### src/rtl/traffic_pkg.sv
// Shared types and constants for the opponent-car mover: FSM encoding,
// speed clamp and lane index type.
package traffic_pkg;

    typedef enum logic [1:0] {
        ST_IDLE   = 2'd0,
        ST_RUN    = 2'd1,
        ST_FROZEN = 2'd2
    } state_e;

    localparam int unsigned MAX_SPEED = 4;

    typedef logic [1:0] lane_idx_t;

    // Pixels moved per frame: clamped speed times two.
    function automatic logic [3:0] speed_step(input logic [2:0] spd);
        logic [2:0] clamped;
        clamped = (spd > 3'(MAX_SPEED)) ? 3'(MAX_SPEED) : spd;
        return {clamped, 1'b0};
    endfunction

endpackage

### src/rtl/traffic_mover_if.sv
// Game-FSM phase inputs and car position outputs of the traffic mover.
// The master side is the game controller; the slave side is the mover.
interface traffic_mover_if;
    logic       frame_tick;
    logic       show_cars;
    logic       beginning;
    logic       game_end;
    logic [2:0] speed;
    logic [9:0] car2_x;
    logic [9:0] car2_y;
    logic [9:0] car3_x;
    logic [9:0] car3_y;
    logic       respawn;
    logic [7:0] score;

    modport master (
        output frame_tick, show_cars, beginning, game_end, speed,
        input  car2_x, car2_y, car3_x, car3_y, respawn, score
    );

    modport slave (
        input  frame_tick, show_cars, beginning, game_end, speed,
        output car2_x, car2_y, car3_x, car3_y, respawn, score
    );
endinterface

### src/rtl/traffic_mover_lfsr_lane.sv
// Free-running 8-bit Fibonacci LFSR (x^8+x^6+x^5+x^4+1) and its mapping
// onto a respawn lane index plus the adjacent lane for a second car.
module lfsr_lane
    import traffic_pkg::*;
#(
    parameter logic [7:0] LFSR_SEED = 8'hA5
) (
    input  logic      clk,
    input  logic      rst_n,
    output lane_idx_t lane_a,
    output lane_idx_t lane_b
);

    logic [7:0] lfsr;
    logic       feedback;

    assign feedback = lfsr[7] ^ lfsr[5] ^ lfsr[4] ^ lfsr[3];

    always_ff @(posedge clk or negedge rst_n) begin
        if (!rst_n) begin
            lfsr <= LFSR_SEED;
        end else begin
            lfsr <= {lfsr[6:0], feedback};
        end
    end

    // Code 3 folds onto the middle lane so only three lanes are produced.
    always_comb begin
        lane_a = 2'd1;
        case (lfsr[1:0])
            2'd0:    lane_a = 2'd0;
            2'd1:    lane_a = 2'd1;
            2'd2:    lane_a = 2'd2;
            default: lane_a = 2'd1;
        endcase
        lane_b = (lane_a == 2'd2) ? 2'd0 : lane_a + 2'd1;
    end

endmodule

### src/rtl/traffic_mover.sv
// Moves opponent cars car2/car3 down the road once per frame and respawns
// them in LFSR-chosen lanes. Define TRAFFIC_SCORE_EN to enable the score counter.
//
// state  | meaning
// IDLE   | cars parked at home positions, score cleared
// RUN    | cars advance on each frame_tick, respawn at screen bottom
// FROZEN | game over, positions and score hold until beginning
module traffic_mover
    import traffic_pkg::*;
#(
    parameter logic [9:0]  LANE0_X   = 10'd200,
    parameter logic [9:0]  LANE1_X   = 10'd280,
    parameter logic [9:0]  LANE2_X   = 10'd360,
    parameter logic [10:0] SCREEN_H  = 11'd480,
    parameter logic [9:0]  SPAWN_GAP = 10'd240,
    parameter logic [7:0]  LFSR_SEED = 8'hA5
) (
    input logic            clk,
    input logic            rst_n,
    traffic_mover_if.slave bus
);

    state_e     state;
    state_e     next_state;
    logic       load_home;
    logic       move_en;

    lane_idx_t  lane_a;
    lane_idx_t  lane_b;
    logic [3:0] step;
    logic [10:0] sum2;
    logic [10:0] sum3;
    logic       wrap2;
    logic       wrap3;

    logic [9:0] car2_x_q;
    logic [9:0] car2_y_q;
    logic [9:0] car3_x_q;
    logic [9:0] car3_y_q;
    logic       respawn_q;

    function automatic logic [9:0] lane_to_x(input lane_idx_t idx);
        logic [9:0] x;
        case (idx)
            2'd0:    x = LANE0_X;
            2'd2:    x = LANE2_X;
            default: x = LANE1_X;
        endcase
        return x;
    endfunction

    lfsr_lane #(
        .LFSR_SEED (LFSR_SEED)
    ) u_lfsr_lane (
        .clk    (clk),
        .rst_n  (rst_n),
        .lane_a (lane_a),
        .lane_b (lane_b)
    );

    always_ff @(posedge clk or negedge rst_n) begin
        if (!rst_n) begin
            state <= ST_IDLE;
        end else begin
            state <= next_state;
        end
    end

    always_comb begin
        next_state = state;
        case (state)
            ST_IDLE: begin
                if (bus.show_cars && !bus.game_end) next_state = ST_RUN;
            end
            ST_RUN: begin
                if (bus.game_end)       next_state = ST_FROZEN;
                else if (bus.beginning) next_state = ST_IDLE;
            end
            ST_FROZEN: begin
                if (bus.beginning) next_state = ST_IDLE;
            end
            default: next_state = ST_IDLE;
        endcase
    end

    // game_end wins over both frame_tick and beginning while running.
    always_comb begin
        load_home = 1'b0;
        move_en   = 1'b0;
        case (state)
            ST_IDLE: load_home = 1'b1;
            ST_RUN: begin
                load_home = bus.beginning && !bus.game_end;
                move_en   = bus.frame_tick && !bus.game_end && !bus.beginning;
            end
            ST_FROZEN: load_home = bus.beginning;
            default:   load_home = 1'b1;
        endcase
    end

    assign step  = speed_step(bus.speed);
    assign sum2  = {1'b0, car2_y_q} + {7'd0, step};
    assign sum3  = {1'b0, car3_y_q} + {7'd0, step};
    assign wrap2 = move_en && (step != 4'd0) && (sum2 >= SCREEN_H);
    assign wrap3 = move_en && (step != 4'd0) && (sum3 >= SCREEN_H);

    always_ff @(posedge clk or negedge rst_n) begin
        if (!rst_n) begin
            car2_x_q  <= LANE0_X;
            car2_y_q  <= '0;
            car3_x_q  <= LANE2_X;
            car3_y_q  <= SPAWN_GAP;
            respawn_q <= 1'b0;
        end else if (load_home) begin
            car2_x_q  <= LANE0_X;
            car2_y_q  <= '0;
            car3_x_q  <= LANE2_X;
            car3_y_q  <= SPAWN_GAP;
            respawn_q <= 1'b0;
        end else begin
            respawn_q <= wrap2 | wrap3;
            if (wrap2) begin
                car2_y_q <= '0;
                car2_x_q <= lane_to_x(lane_a);
            end else if (move_en) begin
                car2_y_q <= sum2[9:0];
            end
            // Simultaneous respawn pushes car3 into the neighbouring lane.
            if (wrap3) begin
                car3_y_q <= '0;
                car3_x_q <= wrap2 ? lane_to_x(lane_b) : lane_to_x(lane_a);
            end else if (move_en) begin
                car3_y_q <= sum3[9:0];
            end
        end
    end

    assign bus.car2_x  = car2_x_q;
    assign bus.car2_y  = car2_y_q;
    assign bus.car3_x  = car3_x_q;
    assign bus.car3_y  = car3_y_q;
    assign bus.respawn = respawn_q;

`ifdef TRAFFIC_SCORE_EN
    logic [7:0] score_q;
    logic [8:0] score_sum;

    assign score_sum = {1'b0, score_q} + {8'd0, wrap2} + {8'd0, wrap3};

    always_ff @(posedge clk or negedge rst_n) begin
        if (!rst_n) begin
            score_q <= '0;
        end else if (load_home) begin
            score_q <= '0;
        end else if (score_sum[8]) begin
            score_q <= 8'hFF;
        end else begin
            score_q <= score_sum[7:0];
        end
    end

    assign bus.score = score_q;
`else
    assign bus.score = 8'd0;
`endif

endmodule

### src/flat_wrapper.sv
// flat-port wrapper written by rule: the top's interface ports become plain ports
module traffic_mover_flat import traffic_pkg::*;
#(
    parameter logic [9:0]  LANE0_X   = 10'd200,
    parameter logic [9:0]  LANE1_X   = 10'd280,
    parameter logic [9:0]  LANE2_X   = 10'd360,
    parameter logic [10:0] SCREEN_H  = 11'd480,
    parameter logic [9:0]  SPAWN_GAP = 10'd240,
    parameter logic [7:0]  LFSR_SEED = 8'hA5
)
  (clk, rst_n, bus_frame_tick, bus_show_cars, bus_beginning, bus_game_end, bus_speed, bus_car2_x, bus_car2_y, bus_car3_x, bus_car3_y, bus_respawn, bus_score);
  traffic_mover_if bus_i ();
  input logic clk;
  input logic rst_n;
  input wire logic [$bits(bus_i.frame_tick)-1:0] bus_frame_tick;
  input wire logic [$bits(bus_i.show_cars)-1:0] bus_show_cars;
  input wire logic [$bits(bus_i.beginning)-1:0] bus_beginning;
  input wire logic [$bits(bus_i.game_end)-1:0] bus_game_end;
  input wire logic [$bits(bus_i.speed)-1:0] bus_speed;
  output wire logic [$bits(bus_i.car2_x)-1:0] bus_car2_x;
  output wire logic [$bits(bus_i.car2_y)-1:0] bus_car2_y;
  output wire logic [$bits(bus_i.car3_x)-1:0] bus_car3_x;
  output wire logic [$bits(bus_i.car3_y)-1:0] bus_car3_y;
  output wire logic [$bits(bus_i.respawn)-1:0] bus_respawn;
  output wire logic [$bits(bus_i.score)-1:0] bus_score;
  assign bus_i.frame_tick = bus_frame_tick;
  assign bus_i.show_cars = bus_show_cars;
  assign bus_i.beginning = bus_beginning;
  assign bus_i.game_end = bus_game_end;
  assign bus_i.speed = bus_speed;
  assign bus_car2_x = bus_i.car2_x;
  assign bus_car2_y = bus_i.car2_y;
  assign bus_car3_x = bus_i.car3_x;
  assign bus_car3_y = bus_i.car3_y;
  assign bus_respawn = bus_i.respawn;
  assign bus_score = bus_i.score;
  traffic_mover #(.LANE0_X(LANE0_X), .LANE1_X(LANE1_X), .LANE2_X(LANE2_X), .SCREEN_H(SCREEN_H), .SPAWN_GAP(SPAWN_GAP), .LFSR_SEED(LFSR_SEED)) u_core (.clk(clk), .rst_n(rst_n), .bus(bus_i));
endmodule
### config.mk
export PLATFORM = asap7
export DESIGN_NAME = traffic_mover_flat
export DESIGN_NICKNAME = d
export VERILOG_FILES = /design/src/rtl/traffic_pkg.sv /design/src/rtl/traffic_mover_if.sv /design/src/rtl/traffic_mover_lfsr_lane.sv /design/src/rtl/traffic_mover.sv /design/src/flat_wrapper.sv
export SDC_FILE = /design/constraint.sdc
export NUM_CORES = 1
export LEC_CHECK = 0
export BUFFER_PORTS_ARGS = -buffer_cell BUFx2_ASAP7_75t_R
export CAP_MARGIN = 10
export CORE_MARGIN = 1
export CORE_UTILIZATION = 43
export CORNER = WC
export CTS_BUF_LIST = BUFx16f_ASAP7_75t_R
export DETAILED_ROUTE_END_ITERATION = 16
export PLACE_DENSITY = 0.78
export SLEW_MARGIN = 20
export SYNTH_ARGS = -nofsm -noshare
export SYNTH_HDL_FRONTEND = slang
export SYNTH_SLANG_ARGS = --single-unit
### constraint.sdc
# times in ps, capacitances in fF
create_clock -name clk -period 1830 [get_ports clk]
set_input_delay 457.5 -clock clk [delete_from_list [all_inputs] [get_ports clk]]
set_output_delay 457.5 -clock clk [all_outputs]
set_load 1 [all_outputs]
; Word level (Yosys, flattened, before mapping)
; Cells that the tools add are included.
; Widths: inputs -> output; s select.
[totals]
regBits = 51
latchBits = 0
mem_bits_rw = 0
rom_bits = 0
inputBits = 9
out_inout_bits = 49
mem_count = 0
[classes]
addsub = 3
mul = 0
n_div = 0
n_lt_le_gt_ge = 3
eq_ne = 6
shift = 0
n_mux = 23
bitwise_logic = 4
reduce_logical = 18
[op_table]
columns = cell, count
row1 = $mux 10, 10
row2 = $pmux 9 s2, 2
row3 = $add 10x4->11, 2
row4 = $ge 11x9->1 const B, 2
row5 = $mux 9, 1
row6 = $eq 2x2->1 const B, 4
row7 = $logic_not 2->1, 4
row8 = $mux 2, 4
row9 = $logic_and 1x1->1, 7
row10 = $pmux 2 s3, 1
row11 = $reduce_bool 3->1, 2
row12 = $pmux 2 s2, 1
row13 = $reduce_bool 2->1, 2
row14 = $reduce_bool 4->1, 1
row15 = $gt 3x3->1 const B, 1
row16 = $mux 3, 1
row17 = $xor 1x1->1, 3
row18 = $add 2x1->2 const B, 1
row19 = $eq 2x1->1 const B, 1
row20 = $logic_not 1->1, 2
row21 = $mux 1, 2
row22 = $ne 2x1->1 const B, 1
row23 = $pmux 1 s2, 1
row24 = $or 1x1->1, 1

; Depth between registers and ports, before layout
; Gate-level depths: netlist of the first run.
[logic_depth]
ltp_word = 9
mapped_depth = 11
depth_no_buf = 10

; Modules after synthesis
; Synthesis of the first run repeated with hierarchy kept, for this count alone.
[hier_totals]
cells_unflattened = 263
hier_area_um2 = 34.365
[modules_own_cells]
columns = module, n_inst, cells_per_inst, area_per_inst_um2, seq_area_each_um2
row1 = traffic_mover, 1, 240, 30.137, 11.751
row2 = lfsr_lane, 1, 23, 4.228, 3.033

; Least setup slack after synthesis of the first run
; No wires, ideal clock.
[synth_timing]
path_kind = input -> register
startpoint = input bus_speed[2]
endpoint = register u_core.car3_y_q[9] (netlist: u_core.bus.car3_y[9])
setup_ps = 33.8
t_arrival_ps = 900.5
required_time_ps = 1796.2
setup_slack_ps = 895.7
path_stages = 10
path_cell_list = INVx2 -> NAND2x1 -> INVx1 -> FAx1 -> FAx1 -> INVx1 -> OR5x1 -> OR4x1 -> XNOR2x2 -> AND2x2
[synth_via]
elab_chain_len = 7
elab_cells_between_ends = 11
cone_classes = add/sub (1) / order compare (2) / mux (4) / reduce/logical (4)
[synth_lines]
columns = element, line
row1 = start: declaration, flat_wrapper.sv:19  ; input wire logic [$bits(bus_i.speed)-1:0] bus_speed;
row2 = $gt 3x3->1, traffic_pkg.sv:18  ; clamped = (spd > 3'(MAX_SPEED)) ? 3'(MAX_SPEED) : spd;
row3 = $mux 3 *, traffic_pkg.sv:18
row4 = $add 10x4->11 or $reduce_bool 4->1 (tied branches), "traffic_mover.sv:103, traffic_mover.sv:105"
row5 = $ge 11x9->1 or $logic_and 1x1->1 (tied branches), traffic_mover.sv:105  ; assign wrap3 = move_en && (step != 4'd0) && (sum3 >= SCREEN_H);
row6 = $logic_and 1x1->1, traffic_mover.sv:105
row7 = $mux 10, traffic_mover.sv:129  ; if (wrap3) begin
row8 = $mux 10, traffic_mover.sv:114  ; end else if (load_home) begin
row9 = end signal: assignment, traffic_mover.sv:133  ; car3_y_q <= sum3[9:0];
row10 = end: declaration, traffic_mover.sv:39  ; logic [9:0] car3_y_q;
; Every way passes the cells marked *; elsewhere a longest branch is shown, timed or not. The select of a mux whose other input is x is not followed.
; A chain may end at the register's enable or synchronous reset.

; Worst setup path in the final report of the first run
[layout_timing]
startpoint = input bus_speed[2]
endpoint = register u_core.car3_x_q[6] (netlist: u_core.bus.car3_x[6])
[layout_via]
elab_chain_len = 8
elab_cells_between_ends = 14
cone_classes = add/sub (2) / order compare (3) / mux (4) / reduce/logical (5)
[layout_lines]
columns = element, line
row1 = $gt 3x3->1, traffic_pkg.sv:18
row2 = $mux 3 *, traffic_pkg.sv:18
row3 = $add 10x4->11 or $reduce_bool 4->1 (tied branches), "traffic_mover.sv:102, traffic_mover.sv:104, traffic_mover.sv:105"
row4 = $ge 11x9->1 or $logic_and 1x1->1 (tied branches), "traffic_mover.sv:104, traffic_mover.sv:105"
row5 = $logic_and 1x1->1, traffic_mover.sv:104  ; assign wrap2 = move_en && (step != 4'd0) && (sum2 >= SCREEN_H);
row6 = $mux 9, traffic_mover.sv:131  ; car3_x_q <= wrap2 ? lane_to_x(lane_b) : lane_to_x(lane_a);
row7 = $mux 10, traffic_mover.sv:129
row8 = $mux 10, traffic_mover.sv:114
row9 = end signal: assignment, traffic_mover.sv:131
row10 = end: declaration, traffic_mover.sv:38  ; logic [9:0] car3_x_q;
; Marks and branches as above.

==> results of run 1 <==
sequential cells by signal, indices dropped and copies added, names as in the netlist:
| register | cells |
|---|---|
| u_core.bus.car3_x | 5 |
| u_core.state | 2 |
| u_core.bus.respawn | 1 |
| u_core.bus.car2_y | 9 |
| u_core.bus.car2_x | 5 |
| u_core.u_lfsr_lane.lfsr | 8 |
| u_core.bus.car3_y | 9 |
power by group through the flow:
stage	clock (mW)	sequential, mW	combinational [mW]
after floorplan	0	0.0130	0.00372
after global placement	0	0.0130	0.00423
after detailed placement	0	0.0130	0.00426
after CTS	0.0238	0.0128	0.00427
after global routing	0.0244	0.0128	0.00461
final	0.0236	0.0128	0.00431
synthesized netlist by cell type, drive strengths merged, types with 4 or more instances:
| library cell | count | area share, % |
|---|---|---|
| OR3 | 7 | 1.8 |
| FA | 4 | 2.5 |
| DFFASRHQN | 39 | 45 |
| INV | 48 | 6.4 |
| BUF | 28 | 6.7 |
| OR5 | 5 | 1.8 |
| AOI21 | 5 | 1.8 |
| OR4 | 6 | 1.9 |
| AO221 | 5 | 2.2 |
| XNOR2 | 11 | 5.4 |
| NAND2 | 8 | 2.1 |
| AND2 | 22 | 5.8 |
| AO21 | 9 | 2.4 |
| OA21 | 6 | 1.8 |
| AND3 | 13 | 3.4 |
routing by layer:
layer  global-route usage, %  routed length (um)
M7                         0                   0
M6                         0                   0
M5                     2.333                  31
M4                     2.674                  73
M3                     12.57                 277
M2                     15.55                 231
area by class of cell:
class / instances / share of cell area, %
flip-flops and latches: 39 / 37.05
multi-input cells: 124 / 34.93
repair buffers: 38 / 6.942
tie cells: 59 / 6.467
inverters: 48 / 5.334
well taps: 64 / 4.677
clock buffers: 5 / 4.019
clock inverters: 3 / 0.5846
cells by family (layout without fill, tap and decap cells):
family                     count (synthesis)  in the layout  synth area share [%]
AOI/OAI and AO/OA                         35             35                 12.49
xor gates and xnor gates                  12             12                 5.849
adders and majority gates                  4              4                 2.463
buffers and inverters                     76             94                 13.10
DFF                                       39             39                 44.59
other                                      2             59                0.2639
and+or+nand+nor                           73             73                 21.24
metrics by stage:
step	util (%)	instances
global route	52.80	380
detailed placement	50.37	372
finish	52.80	380
CTS	52.80	380
floorplan	-	298
global placement	50.37	372
path summary, 6_finish.rpt:
path	startpoint	slack, ps	endpoint	depth (start not counted)
worst max-delay path	bus_speed[2]	871	u_core.bus.car3_x[6]	11
worst min-delay path	u_core.u_lfsr_lane.lfsr[6]	68	u_core.u_lfsr_lane.lfsr[7]	1
worst max register to register	u_core.bus.car3_y[1]	1239	u_core.bus.car3_x[6]	9
max in group asynchronous	rst_n	1202	u_core.u_lfsr_lane.lfsr[0]	2
worst min register to register	u_core.u_lfsr_lane.lfsr[6]	68	u_core.u_lfsr_lane.lfsr[7]	1
min in group asynchronous	rst_n	415	u_core.bus.car2_y[2]	1
==> flow_metrics.tcl, run 1 <==
set metrics [dict create \
    run_status "completed" \
    core_area_sq_um 75.58 \
    worst_clock_skew_ps 3.361 \
    synth_warnings 1 \
    via_count 2221 \
    cp.required_ps 1846 \
    ys_types 36 \
    cts_sinks 39 \
    num-nets-final 328 \
    ys.flop_type "DFFASRHQNx1" \
    yosysSeqAreaShare_pct 44.59 \
    numCtsBuffers 5 \
    gr-total-overflow 0 \
    crit_arrival_ps 975 \
    fillCellCount 431 \
    p_comb_share_pct 10.6 \
    power_density_nw_per_um2 1022 \
    cts_setup_buffers 0 \
    die-height_um 10.78 \
    drive_gt1_share_pct 30.38 \
    place_area_sq_um 38.07 \
    cp_num_buf_inv 4 \
    synth_area_sq_um 33.16 \
    path_max_fanout 11 \
    p_clk_share_pct 58.0 \
    clockRootBuffer "BUFx16f" \
    crit_slowest_cell "OR4x2" \
    ff_latch_area_sq_um 14.78 \
    slew_headroom_pct 36.72 \
    final.setup.tns_ps 0 \
    sw_frac_of_total_pct 27.64 \
    max-vdd-ir-drop_v 0.0005248 \
    dp_hpwl_um 478.9 \
    pre_cts_slack_ps 816.0 \
    syn_avg_cell_area_sq_um 0.1376 \
    internal_power_mw 0.02908 \
    initial_core_util_pct 43.87 \
    clk_latency_ps 55 \
    fin_area_sq_um 39.91 \
    row_count 32 \
    drt-initial-drc-count 70 \
    fin_crit_sh_pct 52.40 \
    multi_input_area_sq_um 13.94 \
    avgRoutedWirePerCell_um 1.616 \
    syn_to_final_growth_pct 20.36 \
    antenna_cells 0 \
    setup-violations-final 0 \
    first_global_vias 2142 \
    period_needed_ps 958.9 \
    die_area_sq_um 116.2 \
    final_common_cell "INVx1" \
    ys_seq_elements 39 \
    postRouteAntennaNets 0 \
    grt_pass1_wl_um 993 \
    fin_total_pwr_mw 0.04077 \
    drv_slew 0 \
    worstSetupPathType "in2reg" \
    cts_hold_buf 0 \
    end_kind "flop" \
    worst_path_dominant_cell_family "simple AND/OR/NAND/NOR gates" \
    drc_errors 0 \
    leakagePower_nw 430.2 \
    hold_viol_final 0 \
    cts_tree "done" \
    cap_violations 0 \
    p_sw_mw 0.01127 \
    portBuffers 37 \
    worst_slew_pin_slew_ps 202.5 \
    hold_ws_ps 68.39 \
    cts.clk_slew.worst_paths_ps 16 \
    cts_resized 0 \
    grt_max_degree 26 \
    viasPerCell 5.845 \
    die_w_um 10.78 \
    fmax_ghz 1.043 \
    max_stage_delay_ps 97 \
    grt_usage_pct 6.714 \
    place.gp.congestion 0.5695 \
    crit_path_cell_trace "BUFx2, INVx2, NAND2x1, INVx1, FAx1, FAx1, INVx1, OA211x2, OR4x2, AND2x2, AOI221x1" \
    synthArstFlopShare_pct 100.0 \
    clock_tree.htree_level_count 2 \
    startpoint_type "primary input" \
    synthCells 241 \
    cts.path.max_buffers 2 \
    rsz0062_at_grt "false" \
    final.setup.worst_slack_ps 871.1 \
    min_path_type "reg2reg" \
    seqPwrFrac_pct 31.5 \
    final_cell_mix "INVx1, TIEHIx1, DFFASRHQNx1" \
    routed_wl_um 614 \
    io_pins 58 \
    firstDrtPassIters 3 \
]
Power figures use the tool's default switching activity.
==> inputs of run 2 (changes only) <==
--- a/config.mk
+++ b/config.mk
@@ -12,7 +12,7 @@
 export CORNER = WC
 export CTS_BUF_LIST = BUFx16f_ASAP7_75t_R
 export DETAILED_ROUTE_END_ITERATION = 16
-export PLACE_DENSITY = 0.78
+export PLACE_DENSITY = 0.8
 export SLEW_MARGIN = 20
 export SYNTH_ARGS = -nofsm -noshare
 export SYNTH_HDL_FRONTEND = slang
==> constraint.sdc (replaced) <==
# times in ps, capacitances in fF
create_clock -name clk -period 860 [get_ports clk]
set_input_delay 215 -clock clk [delete_from_list [all_inputs] [get_ports clk]]
set_output_delay 215 -clock clk [all_outputs]
set_load 1 [all_outputs]
==> run 2 against run 1 <==
  * Sequential share of layout area down 0.068 points
  * Critical path depth unchanged
  * First-iteration DRC count down 49%
  * Sequential power up 110%
  * Clock power up 110%
  * Clock skew up 0.50 ps
  * Largest cell class unchanged
  * Sequential cell count unchanged
  * Critical endpoint unchanged
==> flow_metrics.tcl, run 2 (synthesis results as in run 1) <==
set metrics [dict create \
    run_status "completed" \
    syn_to_final_growth_pct 20.58 \
    die_area_sq_um 116.2 \
    place.gp.congestion 0.5797 \
    wl_m3_um 298 \
    fin_crit_sh_pct 83.99 \
    fillCellCount 414 \
    min_path_type "reg2reg" \
    end_kind "flop" \
    cts_tree "done" \
    rsz0062_at_grt "false" \
    drc_errors 0 \
    clockRootBuffer "BUFx16f" \
    max-vdd-ir-drop_v 0.001180 \
    row_count 32 \
    cts_resized 0 \
    io_pins 58 \
    worstSetupPathType "in2reg" \
    crit_slowest_cell "OR4x2" \
    postRouteAntennaNets 0 \
    cts.path.max_buffers 2 \
    firstDrtPassIters 4 \
    grt_max_degree 23 \
    first_global_vias 2201 \
    setup-violations-final 0 \
    routed_wl_um 631 \
    portBuffers 37 \
    drv_slew 0 \
    crit_path_cell_trace "BUFx2, INVx2, NAND2x1, INVx1, FAx1, FAx1, INVx1, OA211x2, OR4x2, AND2x2, AOI221x1" \
    hold_viol_final 0 \
    num-nets-final 329 \
    die_w_um 10.78 \
    final_cell_mix "INVx1, TIEHIx1, BUFx2, DFFASRHQNx1, AND2x2" \
    worst_slew_pin_slew_ps 176.6 \
    worst_path_dominant_cell_family "simple AND/OR/NAND/NOR gates" \
    m4_length_um 93 \
    final.setup.tns_ps 0 \
    crit_arrival_ps 738 \
    cts.clk_slew.worst_paths_ps 16 \
    worst_clock_skew_ps 3.857 \
    max_stage_delay_ps 97 \
    gr-total-overflow 0 \
    die-height_um 10.78 \
    numCtsBuffers 5 \
    drive_gt1_share_pct 30.60 \
    core_area_sq_um 75.58 \
    cts_sinks 39 \
    wl_m2_um 203 \
    cp.required_ps 876 \
    clk_latency_ps 56 \
    period_needed_ps 722.3 \
    slew_headroom_pct 44.81 \
    topRoutingLayerUsed "M5" \
    startpoint_type "primary input" \
    initial_core_util_pct 43.87 \
    clock_tree.htree_level_count 2 \
    dp_hpwl_um 489 \
    grt_pass1_wl_um 1014 \
    cts_setup_buffers 0 \
    grt_usage_pct 7.140 \
    antenna_cells 0 \
    path_max_fanout 11 \
    cts_hold_buf 0 \
    final_common_cell "INVx1" \
    avgRoutedWirePerCell_um 1.656 \
    viasPerCell 6.045 \
    fmax_ghz 1.384 \
    hold_ws_ps 70.16 \
    power_density_nw_per_um2 2159 \
    cap_violations 0 \
    via_count 2303 \
    drt-initial-drc-count 36 \
    leakagePower_nw 431.7 \
    cp_num_buf_inv 4 \
]
==> run 2: layer usage <==
layer  global-route usage, %  vias to the layer above
M1                         -                      841
M2                     15.56                     1240
M3                     13.78                      183
M4                     2.959                       39
M5                     2.926                        0
M6                         0                        0
M7                         0                        -
==> run 2: power by group <==
group / total (mW) / switching [mW] / internal [mW]
clock: 0.0502 / 0.0176 / 0.0325
sequential: 0.0272 / 0.000320 / 0.0268
combinational: 0.00893 / 0.00605 / 0.00257
==> run 2: final timing paths <==
check / start / end / slack (ps) / cells past startpoint
max in group asynchronous: rst_n / u_core.bus.car3_x[6] / 477 / 2
min in group asynchronous: rst_n / u_core.bus.car2_y[6] / 188 / 1
hold / removal: u_core.u_lfsr_lane.lfsr[6] / u_core.u_lfsr_lane.lfsr[7] / 70 / 1
hold reg to reg: u_core.u_lfsr_lane.lfsr[6] / u_core.u_lfsr_lane.lfsr[7] / 70 / 1
setup reg to reg: u_core.bus.car3_y[1] / u_core.bus.car3_x[6] / 262 / 9
setup / recovery: bus_speed[2] / u_core.bus.car3_x[6] / 138 / 11
==> run 2: through the flow <==
step / cells / total power [mW] / utilization, % / cell area, sq um / worst slack [ps]
detailed placement: 373 / 0.03643 / 50.46 / 38.14 / 85.55
global route: 381 / 0.08872 / 52.89 / 39.98 / 113.0
global placement: 373 / 0.03630 / 50.46 / 38.14 / 95.83
floorplan: 298 / 0.03518 / - / 35.65 / 168.2
finish: 381 / 0.08633 / 52.89 / 39.98 / 137.7
CTS: 381 / 0.08655 / 52.89 / 39.98 / 145.6
==> run 2: final cells by class <==
cell class	instances	area, sq um	share of cell area [%]
inverters	48	2.129	5.325
clock buffers	5	1.604	4.012
well taps	64	1.866	4.668
multi-input cells	124	13.94	34.87
clock inverters	3	0.2333	0.5835
tie cells	59	2.581	6.455
flip-flops and latches	39	14.78	36.98
repair buffers	39	2.843	7.112
==> inputs of run 3 (changes only) <==
==> constraint.sdc (replaced) <==
# times in ps, capacitances in fF
create_clock -name clk -period 610 [get_ports clk]
set_input_delay 152.5 -clock clk [delete_from_list [all_inputs] [get_ports clk]]
set_output_delay 152.5 -clock clk [all_outputs]
set_load 1 [all_outputs]
==> run 3 against run 2 <==
  * Critical path depth fell by 1
  * Clock skew decreased by 0.071 ps
  * Power grew 42%
  * Sequential share of layout area fell by 1.7 points
  * Sequential power is 41% higher
  * Sequential cell count unchanged
  * Wire length is 0.79% lower
  * Highest routed layer unchanged
  * Register-to-register slack got worse by 190 ps
  * Final area is 4.9% higher
==> flow_metrics.tcl, run 3 (synthesis results as in run 1) <==
set metrics [dict create \
    run_status "completed" \
    worst_clock_skew_ps 3.787 \
    crit_arrival_ps 604 \
    die-height_um 10.78 \
    wl_m3_um 287 \
    row_count 32 \
    cts_resized 0 \
    via_count 2327 \
    drive_gt1_share_pct 35.01 \
    cts_tree "done" \
    firstDrtPassIters 3 \
    period_needed_ps 560.7 \
    routed_wl_um 626 \
    min_path_type "reg2reg" \
    clock_tree.htree_level_count 2 \
    io_pins 58 \
    worst_slew_pin_slew_ps 114.2 \
    end_kind "flop" \
    cap_violations 0 \
    drc_errors 0 \
    place.gp.congestion 0.5448 \
    power_density_nw_per_um2 2916 \
    rsz0062_at_grt "false" \
    startpoint_type "primary input" \
    clockRootBuffer "BUFx16f" \
    final_cell_mix "BUFx2, INVx1, TIEHIx1" \
    drt-initial-drc-count 63 \
    clk_latency_ps 56 \
    cts_sinks 39 \
    num-nets-final 349 \
    gr-total-overflow 0 \
    postRouteAntennaNets 0 \
    initial_core_util_pct 43.87 \
    max-vdd-ir-drop_v 0.001264 \
    cts_hold_buf 0 \
    fin_area_sq_um 41.95 \
    m4_length_um 87 \
    cp.required_ps 653 \
    path_max_fanout 8 \
    portBuffers 37 \
    viasPerCell 5.803 \
    grt_usage_pct 7.051 \
    cts.clk_slew.worst_paths_ps 15 \
    antenna_cells 0 \
    dp_hpwl_um 499.2 \
    numCtsBuffers 5 \
    core_area_sq_um 75.58 \
    syn_to_final_growth_pct 26.52 \
    place_area_sq_um 39.76 \
    avgRoutedWirePerCell_um 1.561 \
    fillCellCount 367 \
    grt_max_degree 33 \
    wl_m2_um 220 \
    cts.path.max_buffers 2 \
    cts_setup_buffers 0 \
    drv_slew 0 \
    fmax_ghz 1.783 \
    die_area_sq_um 116.2 \
    leakagePower_nw 480.5 \
    grt_pass1_wl_um 1017 \
    die_w_um 10.78 \
    worstSetupPathType "in2reg" \
    final_core_util_pct 55.50 \
    hold_viol_final 0 \
    fin_total_pwr_mw 0.1223 \
    final_common_cell "BUFx2" \
    setup-violations-final 0 \
    first_global_vias 2215 \
    slew_headroom_pct 64.32 \
    fin_crit_sh_pct 91.92 \
]
==> run 3: cell count changes in the layout (fill, tap and decap cells not counted), sizes merged <==
cell | before | now
BUF | 44 | 64
==> run 3: cell type report <==
type | instances | area (sq um) | share of cell area [%]
clock buffers | 5 | 1.604 | 3.823
clock inverters | 3 | 0.2333 | 0.5561
inverters | 48 | 2.158 | 5.144
multi-input cells | 124 | 14.06 | 33.51
flip-flops and latches | 39 | 14.78 | 35.24
well taps | 64 | 1.866 | 4.449
tie cells | 59 | 2.581 | 6.152
repair buffers | 59 | 4.666 | 11.12
==> run 3: routing by layer <==
| metal | GRT usage (%) | vias up | share of wire, % |
|---|---|---|---|
| M6 | 0 | 0 | 0 |
| M2 | 15.68 | 1244 | 35 |
| M3 | 13.04 | 169 | 46 |
| M4 | 3.351 | 33 | 14 |
| M1 | - | 881 | - |
| M5 | 2.852 | 0 | 5.0 |
| M7 | 0 | - | 0 |
==> run 3: report_power, final <==
group / switching (mW) / leakage (nW) / internal, mW
Clock: 0.0247 / 38.9 / 0.0458
Combinational: 0.00862 / 359 / 0.00444
Sequential: 0.000474 / 82.1 / 0.0378
==> run 3: worst max-delay path: stages <==
cell      delay, ps
BUFx2            30
BUFx2            38
OR3x1            52
FAx1             49
AND2x2           54
AOI221x1         27
OR4x1            69
BUFx6f           40
OR2x2            36
OA211x2          54
==> run 3: final timing paths <==
| check | cells after the start | slack [ps] | to | startpoint |
|---|---|---|---|---|
| max | 10 | 49 | u_core.bus.car2_x[5] | bus_speed[2] |
| min | 1 | 68 | u_core.u_lfsr_lane.lfsr[7] | u_core.u_lfsr_lane.lfsr[6] |
| max reg2reg | 9 | 73 | u_core.bus.car3_y[9] | u_core.bus.car3_y[1] |
| min reg2reg | 1 | 68 | u_core.u_lfsr_lane.lfsr[7] | u_core.u_lfsr_lane.lfsr[6] |
| max in group asynchronous | 3 | 384 | u_core.bus.car2_y[5] | rst_n |
| min in group asynchronous | 1 | 99 | u_core.bus.car3_y[9] | rst_n |
==> run 3: per-stage QoR <==
step           hold slack [ps]  TNS, ps  setup slack, ps  instances
2_1_floorplan            67.23        0            1.417        298
3_3_place_gp             68.43   -2.399           -2.305        391
3_5_place_dp             69.65   -11.60           -7.417        391
4_1_cts                  68.21        0            48.47        399
5_1_grt                  70.42        0            37.72        401
6_report                 67.85        0            49.30        401
